Note: the PDK is modified. The flow below ran on ASAP7 with modified .lib files, in which the cells' delays, pin capacitances and power were randomly rescaled. The results are therefore not those of the original ASAP7. The other PDK files (.lef, .gds, wire RC) are unchanged.

## config.mk

```make
export PLATFORM = asap7
export DESIGN_NAME = counter_scheduler
export DESIGN_NICKNAME = d
export VERILOG_FILES = /design/src/rtl/counter_scheduler.sv
export SDC_FILE = /design/constraint.sdc
export NUM_CORES = 1
export LEC_CHECK = 0
export BUFFER_PORTS_ARGS = -buffer_cell BUFx2_ASAP7_75t_R
export CAP_MARGIN = 15
export CORE_ASPECT_RATIO = 1.2
export CORE_MARGIN = 1.5
export CORE_UTILIZATION = 38
export CORNER = WC
export CTS_BUF_LIST = BUFx4_ASAP7_75t_R
export CTS_CLUSTER_DIAMETER = 50
export DETAILED_ROUTE_END_ITERATION = 8
export PLACE_DENSITY = 0.63
export SLEW_MARGIN = 20
export SYNTH_ARGS = -nofsm -noshare
export SYNTH_HDL_FRONTEND = slang
export SYNTH_SLANG_ARGS = --single-unit
export WC_NLDM_LIB_FILES = /design/modified/asap7sc7p5t_AO_RVT_SS_nldm_211120.lib /design/modified/asap7sc7p5t_INVBUF_RVT_SS_nldm_220122.lib /design/modified/asap7sc7p5t_OA_RVT_SS_nldm_211120.lib /design/modified/asap7sc7p5t_SIMPLE_RVT_SS_nldm_211120.lib /design/modified/asap7sc7p5t_SEQ_RVT_SS_nldm_220123.lib
```

## constraint.sdc

```tcl
# times in ps, capacitances in fF
create_clock -name clk_i -period 620 [get_ports clk_i]
set_input_delay 62 -clock clk_i [delete_from_list [all_inputs] [get_ports clk_i]]
set_output_delay 62 -clock clk_i [all_outputs]
set_load 1 [all_outputs]
```

## src/rtl/counter_scheduler.sv

```systemverilog
// rtl/counter_scheduler.sv - round-robin time-sharing of one tick counter among requesters
module counter_scheduler #(
  parameter int NUM_REQ = 4,
  parameter int CNT_W   = 28
) (
  input  logic                     clk_i,
  input  logic                     rst_n_i,
  input  logic                     tick_i,
  input  logic [NUM_REQ-1:0]       req_i,
  input  logic [NUM_REQ*CNT_W-1:0] target_i,
  output logic [NUM_REQ-1:0]       gnt_o,
  output logic [NUM_REQ-1:0]       done_o,
  output logic                     busy_o,
  output logic [CNT_W-1:0]         count_o
);

  localparam int OWN_W = (NUM_REQ > 1) ? $clog2(NUM_REQ) : 1;

  typedef enum logic [1:0] {
    S_IDLE = 2'd0,
    S_LOAD = 2'd1,
    S_RUN  = 2'd2,
    S_DONE = 2'd3
  } state_e;

  state_e             state_q, state_d;
  logic [OWN_W-1:0]   owner_q, owner_d;
  logic [OWN_W-1:0]   last_q, last_d;
  logic [CNT_W-1:0]   target_q, target_d;
  logic [CNT_W-1:0]   count_q, count_d;

  logic [CNT_W-1:0]   tgt_arr [NUM_REQ];
  logic               pick_found;
  logic [OWN_W-1:0]   pick_idx;
  logic [OWN_W-1:0]   cand_idx;
  int                 cand;
  logic [NUM_REQ-1:0] owner_oh;

  // Unpack the flattened target bus so a requester index selects its slice directly.
  for (genvar k = 0; k < NUM_REQ; k++) begin : g_tgt
    assign tgt_arr[k] = target_i[k*CNT_W +: CNT_W];
  end

  // Round-robin search starting just above the last owner, wrapping around.
  always_comb begin
    pick_found = 1'b0;
    pick_idx   = '0;
    cand       = 0;
    cand_idx   = '0;
    for (int i = 1; i <= NUM_REQ; i++) begin
      cand = int'(last_q) + i;
      if (cand >= NUM_REQ) cand = cand - NUM_REQ;
      cand_idx = OWN_W'(cand);
      if (!pick_found && req_i[cand_idx]) begin
        pick_found = 1'b1;
        pick_idx   = cand_idx;
      end
    end
  end

  // Next-state logic: grant, load, count ticks, pulse done, or abort when the owner withdraws.
  always_comb begin
    state_d  = state_q;
    owner_d  = owner_q;
    last_d   = last_q;
    target_d = target_q;
    count_d  = count_q;
    unique case (state_q)
      S_IDLE: begin
        if (pick_found) begin
          owner_d  = pick_idx;
          target_d = tgt_arr[pick_idx];
          state_d  = S_LOAD;
        end
      end
      S_LOAD: begin
        count_d = '0;
        if (!req_i[owner_q]) begin
          last_d  = owner_q;
          state_d = S_IDLE;
        end else begin
          state_d = S_RUN;
        end
      end
      S_RUN: begin
        if (!req_i[owner_q]) begin
          count_d = '0;
          last_d  = owner_q;
          state_d = S_IDLE;
        end else if (tick_i) begin
          // Compare before increment, so the counter never wraps.
          if (count_q == target_q) begin
            count_d = '0;
            state_d = S_DONE;
          end else begin
            count_d = count_q + 1'b1;
          end
        end
      end
      S_DONE: begin
        last_d  = owner_q;
        state_d = S_IDLE;
      end
      default: state_d = S_IDLE;
    endcase
  end

  // State registers; last owner resets to the top index so requester 0 wins first.
  always_ff @(posedge clk_i or negedge rst_n_i) begin
    if (!rst_n_i) begin
      state_q  <= S_IDLE;
      owner_q  <= '0;
      last_q   <= OWN_W'(NUM_REQ - 1);
      target_q <= '0;
      count_q  <= '0;
    end else begin
      state_q  <= state_d;
      owner_q  <= owner_d;
      last_q   <= last_d;
      target_q <= target_d;
      count_q  <= count_d;
    end
  end

  // Outputs are decoded from registered state, so they drop at once on reset.
  always_comb begin
    owner_oh = {{(NUM_REQ-1){1'b0}}, 1'b1} << owner_q;
    gnt_o    = ((state_q == S_LOAD) || (state_q == S_RUN)) ? owner_oh : '0;
    done_o   = (state_q == S_DONE) ? owner_oh : '0;
    busy_o   = (state_q == S_LOAD) || (state_q == S_RUN);
    count_o  = count_q;
  end

endmodule
```

## asap7_excerpts/config.mk

```make
# Some lines of asap7/config.mk
# A value set with ?= is a default, which the design's own settings replace.
export DONT_USE_CELLS          = *x1p*_ASAP7* *xp*_ASAP7*
export DONT_USE_CELLS          += SDF* ICG*
export MIN_ROUTING_LAYER       ?= M2
export MIN_CLK_ROUTING_LAYER   ?= M4
export MAX_ROUTING_LAYER       ?= M7
```

## asap7_excerpts/tech.lef

```lef
# Some lines of asap7/lef/asap7_tech_1x_201209.lef
LAYER M2
  TYPE ROUTING ;
  DIRECTION HORIZONTAL ;
  WIDTH 0.018 ;
  PITCH 0.045 0.036 ;
END M2
LAYER M3
  TYPE ROUTING ;
  DIRECTION VERTICAL ;
  PITCH 0.036 ;
  WIDTH 0.018 ;
END M3
LAYER M4
  TYPE ROUTING ;
  DIRECTION HORIZONTAL ;
  PITCH 0.048 ;
  WIDTH 0.024 ;
END M4
LAYER M5
  TYPE ROUTING ;
  DIRECTION VERTICAL ;
  PITCH 0.048 ;
  WIDTH 0.024 ;
END M5
LAYER M6
  TYPE ROUTING ;
  DIRECTION HORIZONTAL ;
  PITCH 0.064 ;
  WIDTH 0.032 ;
END M6
LAYER M7
  TYPE ROUTING ;
  DIRECTION VERTICAL ;
  PITCH 0.064 ;
  WIDTH 0.032 ;
  TYPE ROUTING ;
  DIRECTION VERTICAL ;
END M7
# Some lines of asap7/lef/asap7sc7p5t_28_R_1x_220121a.lef
SITE asap7sc7p5t
  CLASS CORE ;
  SIZE 0.054 BY 0.270 ;
END asap7sc7p5t
```

## asap7_excerpts/setRC.tcl

```tcl
# Some lines of asap7/setRC.tcl
# Resistance in kohm and capacitance in fF, per um of wire. Final timing uses extracted values instead.
set_layer_rc -layer M2 -resistance 4.62311E-02 -capacitance 1.84542E-01
set_layer_rc -layer M3 -resistance 3.63251E-02 -capacitance 1.53955E-01
set_layer_rc -layer M4 -resistance 2.03083E-02 -capacitance 1.89434E-01
set_layer_rc -layer M5 -resistance 1.93005E-02 -capacitance 1.71593E-01
set_layer_rc -layer M6 -resistance 1.18619E-02 -capacitance 1.76146E-01
set_layer_rc -layer M7 -resistance 1.25311E-02 -capacitance 1.47030E-01
set_wire_rc -signal -resistance 3.23151E-02 -capacitance 1.73323E-01
set_wire_rc -clock -resistance 5.13971E-02 -capacitance 1.44549E-01
```

## asap7_excerpts/modified/cells.lib

```liberty
/* modified .lib: these are not the original PDK's values */
/* Excerpt of the modified library that the flow read. It holds, for a selection of cell families,
   the type with the most total area after synthesis. Some cells of the worst setup path after
   layout are included. Some of that path's arcs have their delay table, with only the index points
   near the path's slews and loads. Of an arc's conditions, only those that set its delay on the
   path are kept. The other tables are samples, cut to their first index points. All files have the
   units and conditions of the first. Other cells, attributes and tables are omitted. */
/* /design/modified/asap7sc7p5t_AO_RVT_SS_nldm_211120.lib (modified) */
library (asap7sc7p5t_AO_RVT_SS_nldm_211120) {
  delay_model : table_lookup;
  capacitive_load_unit (1,ff);
  leakage_power_unit : "1pW";
  time_unit : "1ps";
  voltage_unit : "1V";
  input_threshold_pct_fall : 50;
  input_threshold_pct_rise : 50;
  nom_voltage : 0.63;
  output_threshold_pct_fall : 50;
  output_threshold_pct_rise : 50;
  slew_lower_threshold_pct_fall : 10;
  slew_lower_threshold_pct_rise : 10;
  slew_upper_threshold_pct_fall : 90;
  slew_upper_threshold_pct_rise : 90;
  lu_table_template (delay_template_7x7_x1) {
    variable_1 : input_net_transition;
    variable_2 : total_output_net_capacitance;
  }
  power_lut_template (power_template_7x7_x1) {
    variable_1 : input_transition_time;
    variable_2 : total_output_net_capacitance;
  }
  cell (AO21x1_ASAP7_75t_R) {
    area : 0.08748;
    leakage_power () {
      value : 1116.9;
    }
    pin (Y) {
      direction : output;
      function : "(A1 * A2) + (B)";
      max_capacitance : 46.08;
      timing () {
        related_pin : "A1";
        timing_sense : positive_unate;
        timing_type : combinational;
        cell_rise (delay_template_7x7_x1) {
          index_1 ("5, 10, 20");
          index_2 ("0.72, 1.44, 2.88");
          values ( \
            "20.3602, 24.6927, 32.6749", \
            "21.4021, 25.7372, 33.7183", \
            "23.4173, 27.7241, 35.7078" \
          );
        }
      }
      internal_power () {
        related_pin : "B";
        when : "(!A1 * !A2)";
        rise_power (power_template_7x7_x1) {
          index_1 ("5, 10, 20");
          index_2 ("0.72, 1.44, 2.88");
          values ( \
            "0.0478891, 0.0494601, 0.0506607", \
            "0.0465019, 0.0481337, 0.0494477", \
            "0.0439514, 0.0453952, 0.0470301" \
          );
        }
      }
    }
    pin (A1) {
      direction : input;
      capacitance : 0.648278;
    }
    pin (A2) {
      direction : input;
      capacitance : 0.665598;
    }
    pin (B) {
      direction : input;
      capacitance : 0.666718;
    }
  }
}
/* /design/modified/asap7sc7p5t_INVBUF_RVT_SS_nldm_220122.lib (modified) */
library (asap7sc7p5t_INVBUF_RVT_SS_nldm_211120) {
  lu_table_template (delay_template_7x7_x1) {
    variable_1 : input_net_transition;
    variable_2 : total_output_net_capacitance;
  }
  cell (BUFx2_ASAP7_75t_R) {
    area : 0.0729;
    leakage_power () {
      value : 2527.11;
    }
    pin (Y) {
      direction : output;
      function : "A";
      max_capacitance : 92.16;
      timing () {
        related_pin : "A";
        timing_sense : positive_unate;
        timing_type : combinational;
        cell_rise (delay_template_7x7_x1) {
          index_1 ("80, 160");
          index_2 ("2.88, 5.76");
          values ( \
            "42.9159, 50.9563", \
            "54.6996, 62.8011" \
          );
        }
      }
    }
    pin (A) {
      direction : input;
      capacitance : 0.5065;
    }
  }
  cell (INVx1_ASAP7_75t_R) {
    area : 0.04374;
    leakage_power () {
      value : 487.939;
    }
    pin (Y) {
      direction : output;
      function : "!A";
      max_capacitance : 46.08;
      timing () {
        related_pin : "A";
        timing_sense : negative_unate;
        timing_type : combinational;
        cell_rise (delay_template_7x7_x1) {
          index_1 ("5, 10");
          index_2 ("0.72, 1.44, 2.88");
          values ( \
            "9.24051, 13.5997, 22.2072", \
            "10.8861, 15.2753, 23.8927" \
          );
        }
      }
    }
    pin (A) {
      direction : input;
      capacitance : 0.630855;
    }
  }
}
/* /design/modified/asap7sc7p5t_OA_RVT_SS_nldm_211120.lib (modified) */
library (asap7sc7p5t_OA_RVT_SS_nldm_211120) {
  lu_table_template (delay_template_7x7_x1) {
    variable_1 : input_net_transition;
    variable_2 : total_output_net_capacitance;
  }
  cell (OA211x2_ASAP7_75t_R) {
    area : 0.11664;
    pin (Y) {
      direction : output;
      function : "(A1 * B * C) + (A2 * B * C)";
      max_capacitance : 92.16;
      timing () {
        related_pin : "B";
        timing_sense : positive_unate;
        timing_type : combinational;
        when : "(A1 * !A2 * C)";
        cell_rise (delay_template_7x7_x1) {
          index_1 ("20, 40");
          index_2 ("2.88, 5.76");
          values ( \
            "45.4639, 55.519", \
            "50.2142, 60.2604" \
          );
        }
      }
    }
    pin (A1) {
      direction : input;
      capacitance : 0.538496;
    }
    pin (A2) {
      direction : input;
      capacitance : 0.57287;
    }
    pin (B) {
      direction : input;
      capacitance : 0.434281;
    }
    pin (C) {
      direction : input;
      capacitance : 0.446436;
    }
  }
  cell (OA222x2_ASAP7_75t_R) {
    area : 0.17496;
    leakage_power () {
      value : 3136.2;
    }
    pin (Y) {
      direction : output;
      function : "(A1 * B1 * C1) + (A1 * B1 * C2) + (A1 * B2 * C1) + (A1 * B2 * C2) + (A2 * B1 * C1) + (A2 * B1 * C2) + (A2 * B2 * C1) + (A2 * B2 * C2)";
      max_capacitance : 92.16;
    }
    pin (A1) {
      direction : input;
      capacitance : 0.651761;
    }
    pin (A2) {
      direction : input;
      capacitance : 0.599295;
    }
    pin (B1) {
      direction : input;
      capacitance : 0.59853;
    }
    pin (B2) {
      direction : input;
      capacitance : 0.546978;
    }
    pin (C1) {
      direction : input;
      capacitance : 0.602647;
    }
    pin (C2) {
      direction : input;
      capacitance : 0.566854;
    }
  }
}
/* /design/modified/asap7sc7p5t_SIMPLE_RVT_SS_nldm_211120.lib (modified) */
library (asap7sc7p5t_SIMPLE_RVT_SS_nldm_211120) {
  lu_table_template (delay_template_7x7_x1) {
    variable_1 : input_net_transition;
    variable_2 : total_output_net_capacitance;
  }
  power_lut_template (power_template_7x7_x1) {
    variable_1 : input_transition_time;
    variable_2 : total_output_net_capacitance;
  }
  cell (AND2x2_ASAP7_75t_R) {
    area : 0.08748;
    leakage_power () {
      value : 1626.09;
    }
    pin (Y) {
      direction : output;
      function : "(A * B)";
      max_capacitance : 92.16;
      timing () {
        related_pin : "B";
        timing_sense : positive_unate;
        timing_type : combinational;
        cell_fall (delay_template_7x7_x1) {
          index_1 ("10, 20, 40");
          index_2 ("1.44, 2.88, 5.76");
          values ( \
            "36.1601, 41.8039, 51.356", \
            "40.4503, 46.0913, 55.6652", \
            "49.0918, 54.6294, 64.0948" \
          );
        }
      }
      internal_power () {
        related_pin : "B";
        rise_power (power_template_7x7_x1) {
          index_1 ("5, 10, 20");
          index_2 ("1.44, 2.88");
          values ( \
            "0.133294, 0.139102", \
            "0.131664, 0.137087", \
            "0.128255, 0.133278" \
          );
        }
      }
    }
    pin (A) {
      direction : input;
      capacitance : 0.545945;
    }
    pin (B) {
      direction : input;
      capacitance : 0.598273;
    }
  }
  cell (MAJx2_ASAP7_75t_R) {
    area : 0.13122;
    leakage_power () {
      value : 2071.8;
    }
    pin (Y) {
      direction : output;
      function : "(A * B) + (A * C) + (B * C)";
      max_capacitance : 92.16;
      timing () {
        related_pin : "A";
        timing_sense : positive_unate;
        timing_type : combinational;
        cell_rise (delay_template_7x7_x1) {
          index_1 ("5, 10");
          index_2 ("1.44, 2.88");
          values ( \
            "32.6613, 38.7275", \
            "34.2325, 40.2818" \
          );
        }
      }
    }
    pin (A) {
      direction : input;
      capacitance : 0.633703;
    }
    pin (B) {
      direction : input;
      capacitance : 1.1927;
    }
    pin (C) {
      direction : input;
      capacitance : 1.00619;
    }
  }
  cell (NAND2x1_ASAP7_75t_R) {
    area : 0.08748;
    leakage_power () {
      value : 1091.29;
    }
    pin (Y) {
      direction : output;
      function : "(!A) + (!B)";
      max_capacitance : 46.08;
      timing () {
        related_pin : "A";
        timing_sense : negative_unate;
        timing_type : combinational;
        cell_rise (delay_template_7x7_x1) {
          index_1 ("40, 80, 160, 320");
          index_2 ("0.72, 1.44, 2.88");
          values ( \
            "27.5882, 33.1938, 42.9597", \
            "37.2496, 44.9003, 57.4498", \
            "50.6028, 61.0994, 78.1638", \
            "69.244, 83.4076, 106.985" \
          );
        }
      }
    }
    pin (A) {
      direction : input;
      capacitance : 1.31336;
    }
    pin (B) {
      direction : input;
      capacitance : 1.31271;
    }
  }
  cell (NOR2x1_ASAP7_75t_R) {
    area : 0.08748;
    leakage_power () {
      value : 1541.88;
    }
    pin (Y) {
      direction : output;
      function : "(!A * !B)";
      max_capacitance : 46.08;
      timing () {
        related_pin : "A";
        timing_sense : negative_unate;
        timing_type : combinational;
        cell_rise (delay_template_7x7_x1) {
          index_1 ("5, 10");
          index_2 ("0.72, 1.44, 2.88");
          values ( \
            "14.7814, 19.7105, 29.4611", \
            "16.5114, 21.4771, 31.2678" \
          );
        }
      }
    }
    pin (A) {
      direction : input;
      capacitance : 1.16585;
    }
    pin (B) {
      direction : input;
      capacitance : 1.18501;
    }
  }
  cell (OR4x1_ASAP7_75t_R) {
    area : 0.10206;
    leakage_power () {
      value : 774.713;
    }
    pin (Y) {
      direction : output;
      function : "(A) + (B) + (C) + (D)";
      max_capacitance : 46.08;
      timing () {
        related_pin : "A";
        timing_sense : positive_unate;
        timing_type : combinational;
        cell_rise (delay_template_7x7_x1) {
          index_1 ("5, 10, 20");
          index_2 ("0.72, 1.44, 2.88");
          values ( \
            "15.6599, 19.624, 27.2184", \
            "17.1822, 21.1471, 28.7829", \
            "20.0545, 24.0276, 31.5751" \
          );
        }
      }
    }
    pin (A) {
      direction : input;
      capacitance : 0.659246;
    }
    pin (B) {
      direction : input;
      capacitance : 0.606757;
    }
    pin (C) {
      direction : input;
      capacitance : 0.601965;
    }
    pin (D) {
      direction : input;
      capacitance : 0.624686;
    }
  }
  cell (TIEHIx1_ASAP7_75t_R) {
    area : 0.04374;
    leakage_power () {
      value : 0.744823;
    }
    pin (H) {
      direction : output;
      function : "1";
    }
  }
  cell (XNOR2x2_ASAP7_75t_R) {
    area : 0.16038;
    pin (Y) {
      direction : output;
      function : "(A * B) + (!A * !B)";
      max_capacitance : 92.16;
      timing () {
        related_pin : "B";
        timing_sense : negative_unate;
        timing_type : combinational;
        when : "!A";
        cell_fall (delay_template_7x7_x1) {
          index_1 ("10, 20, 40");
          index_2 ("1.44, 2.88");
          values ( \
            "70.3993, 77.8598", \
            "74.4155, 81.8608", \
            "81.616, 89.0736" \
          );
        }
      }
    }
    pin (A) {
      direction : input;
      capacitance : 1.00143;
    }
    pin (B) {
      direction : input;
      capacitance : 0.953258;
    }
  }
  cell (XOR2x2_ASAP7_75t_R) {
    area : 0.16038;
    leakage_power () {
      value : 3094.04;
    }
    pin (Y) {
      direction : output;
      function : "(A * !B) + (!A * B)";
      max_capacitance : 92.16;
    }
    pin (A) {
      direction : input;
      capacitance : 0.940453;
    }
    pin (B) {
      direction : input;
      capacitance : 1.00028;
    }
  }
}
/* /design/modified/asap7sc7p5t_SEQ_RVT_SS_nldm_220123.lib (modified) */
library (asap7sc7p5t_SEQ_RVT_SS_nldm_220123) {
  lu_table_template (delay_template_7x7) {
    variable_1 : input_net_transition;
    variable_2 : total_output_net_capacitance;
  }
  power_lut_template (passive_power_template_7x1) {
    variable_1 : input_transition_time;
  }
  cell (DFFASRHQNx1_ASAP7_75t_R) {
    area : 0.37908;
    leakage_power () {
      value : 5125.62;
    }
    pin (QN) {
      direction : output;
      function : "IQN";
      max_capacitance : 46.08;
      timing () {
        related_pin : "CLK";
        timing_sense : non_unate;
        timing_type : rising_edge;
        cell_fall (delay_template_7x7) {
          index_1 ("20, 40");
          index_2 ("2.88, 5.76");
          values ( \
            "106.15, 126.079", \
            "112.857, 132.772" \
          );
        }
      }
    }
    pin (CLK) {
      direction : input;
      capacitance : 0.564177;
      internal_power () {
        when : "(!D * !RESETN * !SETN * !QN)";
        rise_power (passive_power_template_7x1) {
          index_1 ("5, 10, 20");
          values ( \
            "0.161324, 0.160129, 0.158237" \
          );
        }
      }
    }
    pin (D) {
      direction : input;
      capacitance : 0.686154;
    }
    pin (RESETN) {
      direction : input;
      capacitance : 0.915233;
    }
    pin (SETN) {
      direction : input;
      capacitance : 1.33433;
    }
    ff (IQN,IQNN) {
      clear : "!SETN";
      clocked_on : "CLK";
      next_state : "!D";
      preset : "!RESETN";
    }
  }
}
```

(results with the modified .lib)
Cells and area after synthesis, for the excerpt's cell types --
Instances and area:
- DFFASRHQNx1 | number 62, total area 23.503 µm²
- AND2x2 | number 68, total area 5.949 µm²
- AO21x1 | number 64, total area 5.599 µm²
- OA222x2 | number 21, total area 3.674 µm²
- XOR2x2 | number 21, total area 3.368 µm²
- INVx1 | number 71, total area 3.106 µm²
- XNOR2x2 | number 12, total area 1.925 µm²
- BUFx2 | number 26, total area 1.895 µm²
- NOR2x1 | number 13, total area 1.137 µm²
- OR4x1 | number 11, total area 1.123 µm²
- NAND2x1 | number 8, total area 0.700 µm²
- OA211x2 | number 2, total area 0.233 µm²
- MAJx2 | number 1, total area 0.131 µm²
- TIEHIx1 | number 1, total area 0.044 µm²
- other types (26) | number 114, total area 14.216 µm²
- total | number 495, total area 66.601 µm²

Worst setup path after layout, arc by arc --
Extracted parasitics: loads include the wires, and delays are computed at the effective capacitance, not at the whole load.
Start of the path: path kind reg-to-reg, launch clock arrival 74.2 ps
Arcs:
- DFFASRHQNx1 | arc CLK -> QN, edge in and out rise -> fall, wire delay to the input 0.0 ps, input slew 30.4 ps, load 5.69 fF, arc delay 128.9 ps, arrival at the output 203.1 ps
- NAND2x1 | arc A -> Y, edge in and out fall -> rise, wire delay to the input 0.3 ps, input slew 85.3 ps, load 0.62 fF, arc delay 37.0 ps, arrival at the output 240.5 ps
- OA211x2 | arc B -> Y, edge in and out rise -> rise, wire delay to the input 0.1 ps, input slew 38.2 ps, load 3.04 fF, arc delay 50.2 ps, arrival at the output 290.8 ps
- OA31x2 | arc A2 -> Y, edge in and out rise -> rise, wire delay to the input 0.3 ps, input slew 32.6 ps, load 18.75 fF, arc delay 93.6 ps, arrival at the output 384.6 ps
- BUFx2 | arc A -> Y, edge in and out rise -> rise, wire delay to the input 7.9 ps, input slew 140.9 ps, load 3.75 fF, arc delay 54.2 ps, arrival at the output 446.7 ps
- AND3x1 | arc C -> Y, edge in and out rise -> rise, wire delay to the input 0.4 ps, input slew 30.1 ps, load 1.02 fF, arc delay 50.1 ps, arrival at the output 497.2 ps
- XNOR2x2 | arc B -> Y, edge in and out rise -> fall, wire delay to the input 0.1 ps, input slew 30.1 ps, load 0.61 fF, arc delay 73.8 ps, arrival at the output 571.0 ps
- AND2x2 | arc B -> Y, edge in and out fall -> fall, wire delay to the input 0.0 ps, input slew 21.1 ps, load 0.84 fF, arc delay 38.5 ps, arrival at the output 609.6 ps
End of the path: data arrival time 609.6 ps, data required time 687.1 ps, path slack 77.4 ps

(results with the modified .lib)
==> impl_results.md <==
- Drt first pass iters: 4
- Worst Tran Pin Value: between 200 and 250 ps
- Layout area overhead: 25.5%
- Clock latency on the worst-skew pair: ~74 ps
- Pin count of the biggest net entering global routing: between 50 and 60
- Routed Antenna Nets: 0
- Root buf cell: BUFx4
- Post-DP HPWL: 1440 µm
- Internal: 234 µW
- Syn Area/Cell: between 0.1 and 0.15 µm²
- CTS Sinks: just over 60
- Leakage power: about 0.93 µW
- WL/cell: around 2.1 µm
- DRT iter0 DRCs: 87
- Clock Skews: around 5.6 ps
- Seq/Total Area, Yosys: 0.353
- Status: finished clean
- Distinct cells, synth: 40
- Fin. max-slew vios: 0
- Mapped Cells: 495
- Total CTS buffers: 9
- Post-place instance area: between 80 and 90 µm²
- Row cnt: 53
- Hold Fails Final Rpt: 0
- DRC: 0
- Tcrit/Tclk final: 0.875
- CP max FO: 20
- DR vias: ~5400
- Post-cts repair resize count: 0
- Sequential share of power: 0.246
- Fin nets: 824
- Starting Density: 0.386
- Primary FF master, synth: DFFASRHQNx1
- Max clock buf depth: 2
- Share of layout cells above drive strength 1: 0.497
- Crit path DAT: 610 ps
- IO Pins: around 160
- PwrDens: 5550 nW/µm²
- Worst setup SP type: flip-flop
- Post-route core utilization: 0.485
- Setup slack, reg-to-reg: slightly below 80 ps
- Routed vias/inst: 6.58
- RSZ-0062 raised after global routing: false
- First-pass GRT wire length: ~2700 µm
- Crit path kind: reg -> reg
- Logic pwr share: 0.616
- Antenna Diode Count: 0
- Max-Cap Viols: 0
- Die Y: between 15 and 20 µm
- Cell Area, Synth: between 60 and 70 µm²
- Post-CTS Setup Bufs: 0
- Core Box Area: between 150 and 200 µm²
- Min Hold Slack: between 10 and 15 ps
- Min Tclk post-route: roughly 540 ps
- Clock transition at path regs: 30 ps
- FMAX: between 1500 and 2000 MHz
- Final instance area: about 84 µm²
- Gpl congestion: roughly 0.54
- Sw Pwr: ~230 µW
- Finish-stage setup viols: 0
- Synth Warn #: 1
- GRT Resource Usage Total: 0.0793
- Fillers: between 900 and 1000
- Vias in the first global route: ~5100
- Post-synth ARST share: 1.00
- VDD IR max: between 0.0015 and 0.002 V
- Sw frac: 0.494
- Die ar.: 264 µm²
- Die width: roughly 15 µm
- Critical Path RT: around 700 ps
- Power share of the clock group: 0.138
- Worst hold path class: in -> async
- FF+latch count, synth: 62
- Total congestion overflow: 0
- Setup TNS: 0 ps
- TritonCTS clock tree: built
- Port Buffer Count: approximately 160
- H-tree levels: 3
- Post-CTS Hold Fix Bufs: 0
- Final WL: 1750 µm
- Worst rel slew slack: 0.361
- Critical Path End Type: flip-flop
-- placed cells by master (no fill, tap or decap), types with 3 or more instances in the layout --
master / netlist / layout
NOR2x1: 13 / 13
AO21x1: 64 / 64
DFFASRHQNx1: 62 / 62
OAI21x1: 3 / 3
OR4x1: 11 / 11
TIEHIx1: 1 / 62
INVx3: 0 / 3
OA222x2: 21 / 21
AND2x4: 11 / 11
OR5x1: 3 / 3
BUFx4: 0 / 10
NAND2x1: 8 / 8
AO22x1: 6 / 6
AND4x2: 6 / 6
BUFx2: 26 / 165
AND5x1: 5 / 5
AOI21x1: 4 / 4
AND2x2: 68 / 68
XOR2x2: 21 / 21
INVx2: 1 / 3
AO222x2: 8 / 8
BUFx3: 2 / 3
OA21x2: 8 / 8
XNOR2x1: 8 / 8
OR3x1: 9 / 9
AND3x1: 21 / 21
XNOR2x2: 12 / 12
INVx1: 71 / 71
-- cell families (layout without fill, tap and decap cells) --
group | count (synthesis) | in the layout | share of synthesized area
buffers and inverters | 104 | 258 | 0.0891
AND/OR/NAND/NOR | 165 | 165 | 0.242
other | 1 | 62 | 0.000657
flip-flops | 62 | 62 | 0.353
AO/OA/AOI/OAI | 121 | 121 | 0.213
adder cells (fa/ha/maj) | 1 | 1 | 0.00197
XOR/XNOR | 41 | 41 | 0.100
-- synthesized netlist by cell type (all sizes together), types with 9 or more instances --
cell	number	area share
AND2	79	0.11
AND3	21	0.028
AO21	64	0.084
BUF	32	0.042
DFFASRHQN	62	0.35
INV	72	0.048
NAND2	9	0.013
NOR2	13	0.017
OA222	21	0.055
OR3	9	0.012
OR4	13	0.020
XNOR2	20	0.050
XOR2	21	0.051
-- metrics by stage --
step	power, µW	setup WS, ps	std cells
floorplan	365	114	556
detailed placement	403	82.0	800
global route	486	63.5	816
global placement	399	87.1	800
finish	464	77.4	816
CTS	466	77.3	816
-- critical path: stages, from the launching register on --
cell and delay [ps]:
DFFASRHQNx1 129, NAND2x1 37, OA211x2 50, OA31x2 94, BUFx2 54, AND3x1 50
XNOR2x2 74, AND2x2 39
-- final cells by class --
cell class	count	area, µm²	area share
Tie cell	62	2.71	0.0324
Sequential cell	62	23.5	0.281
Tap cell	106	3.09	0.0370
Timing Repair Buffer	170	12.6	0.150
Multi-Input combinational cell	328	37.1	0.444
Inverter	72	3.16	0.0378
Clock buffer	10	1.02	0.0122
Clock inverter	6	0.423	0.00506
-- final timing paths --
path | from | end | cells past startpoint
worst max register to register | owner_q[1] | count_o[2] | 7
worst min-delay path | rst_n_i | count_o[27] | 1
min in group clk_i | target_i[45] | target_q[17] | 3
worst min register to register | target_q[15] | target_q[15] | 2
worst max-delay path | owner_q[1] | count_o[2] | 7
max in group asynchronous | rst_n_i | target_q[20] | 2
-- state kept, by name, indices dropped and copies added (netlist names) --
| register | count |
|---|---|
| owner_q | 2 |
| count_o | 28 |
| state_q | 2 |
| last_q | 2 |
| target_q | 28 |
-- power groups by stage --
| stage | clock network, µW | logic [µW] | registers (µW) |
|---|---|---|---|
| 2_1_floorplan | 0 | 257 | 108 |
| 3_5_place_dp | 0 | 287 | 115 |
| 4_1_cts | 64.9 | 287 | 114 |
| 3_3_place_gp | 0 | 283 | 115 |
| 6_report | 64.1 | 286 | 114 |
| 5_1_grt | 68.3 | 301 | 116 |
-- per-layer routing --
layer / vias to the layer above / global-route usage / wire [µm]
M3: 367 / 0.145 / 780
M6: 0 / 0 / 0
M2: 2859 / 0.173 / 647
M5: 0 / 0.0335 / 101
M1: 2057 / - / -
M4: 86 / 0.0404 / 214
M7: - / 0 / 0
No activity file was read; power rests on OpenSTA's default activity.
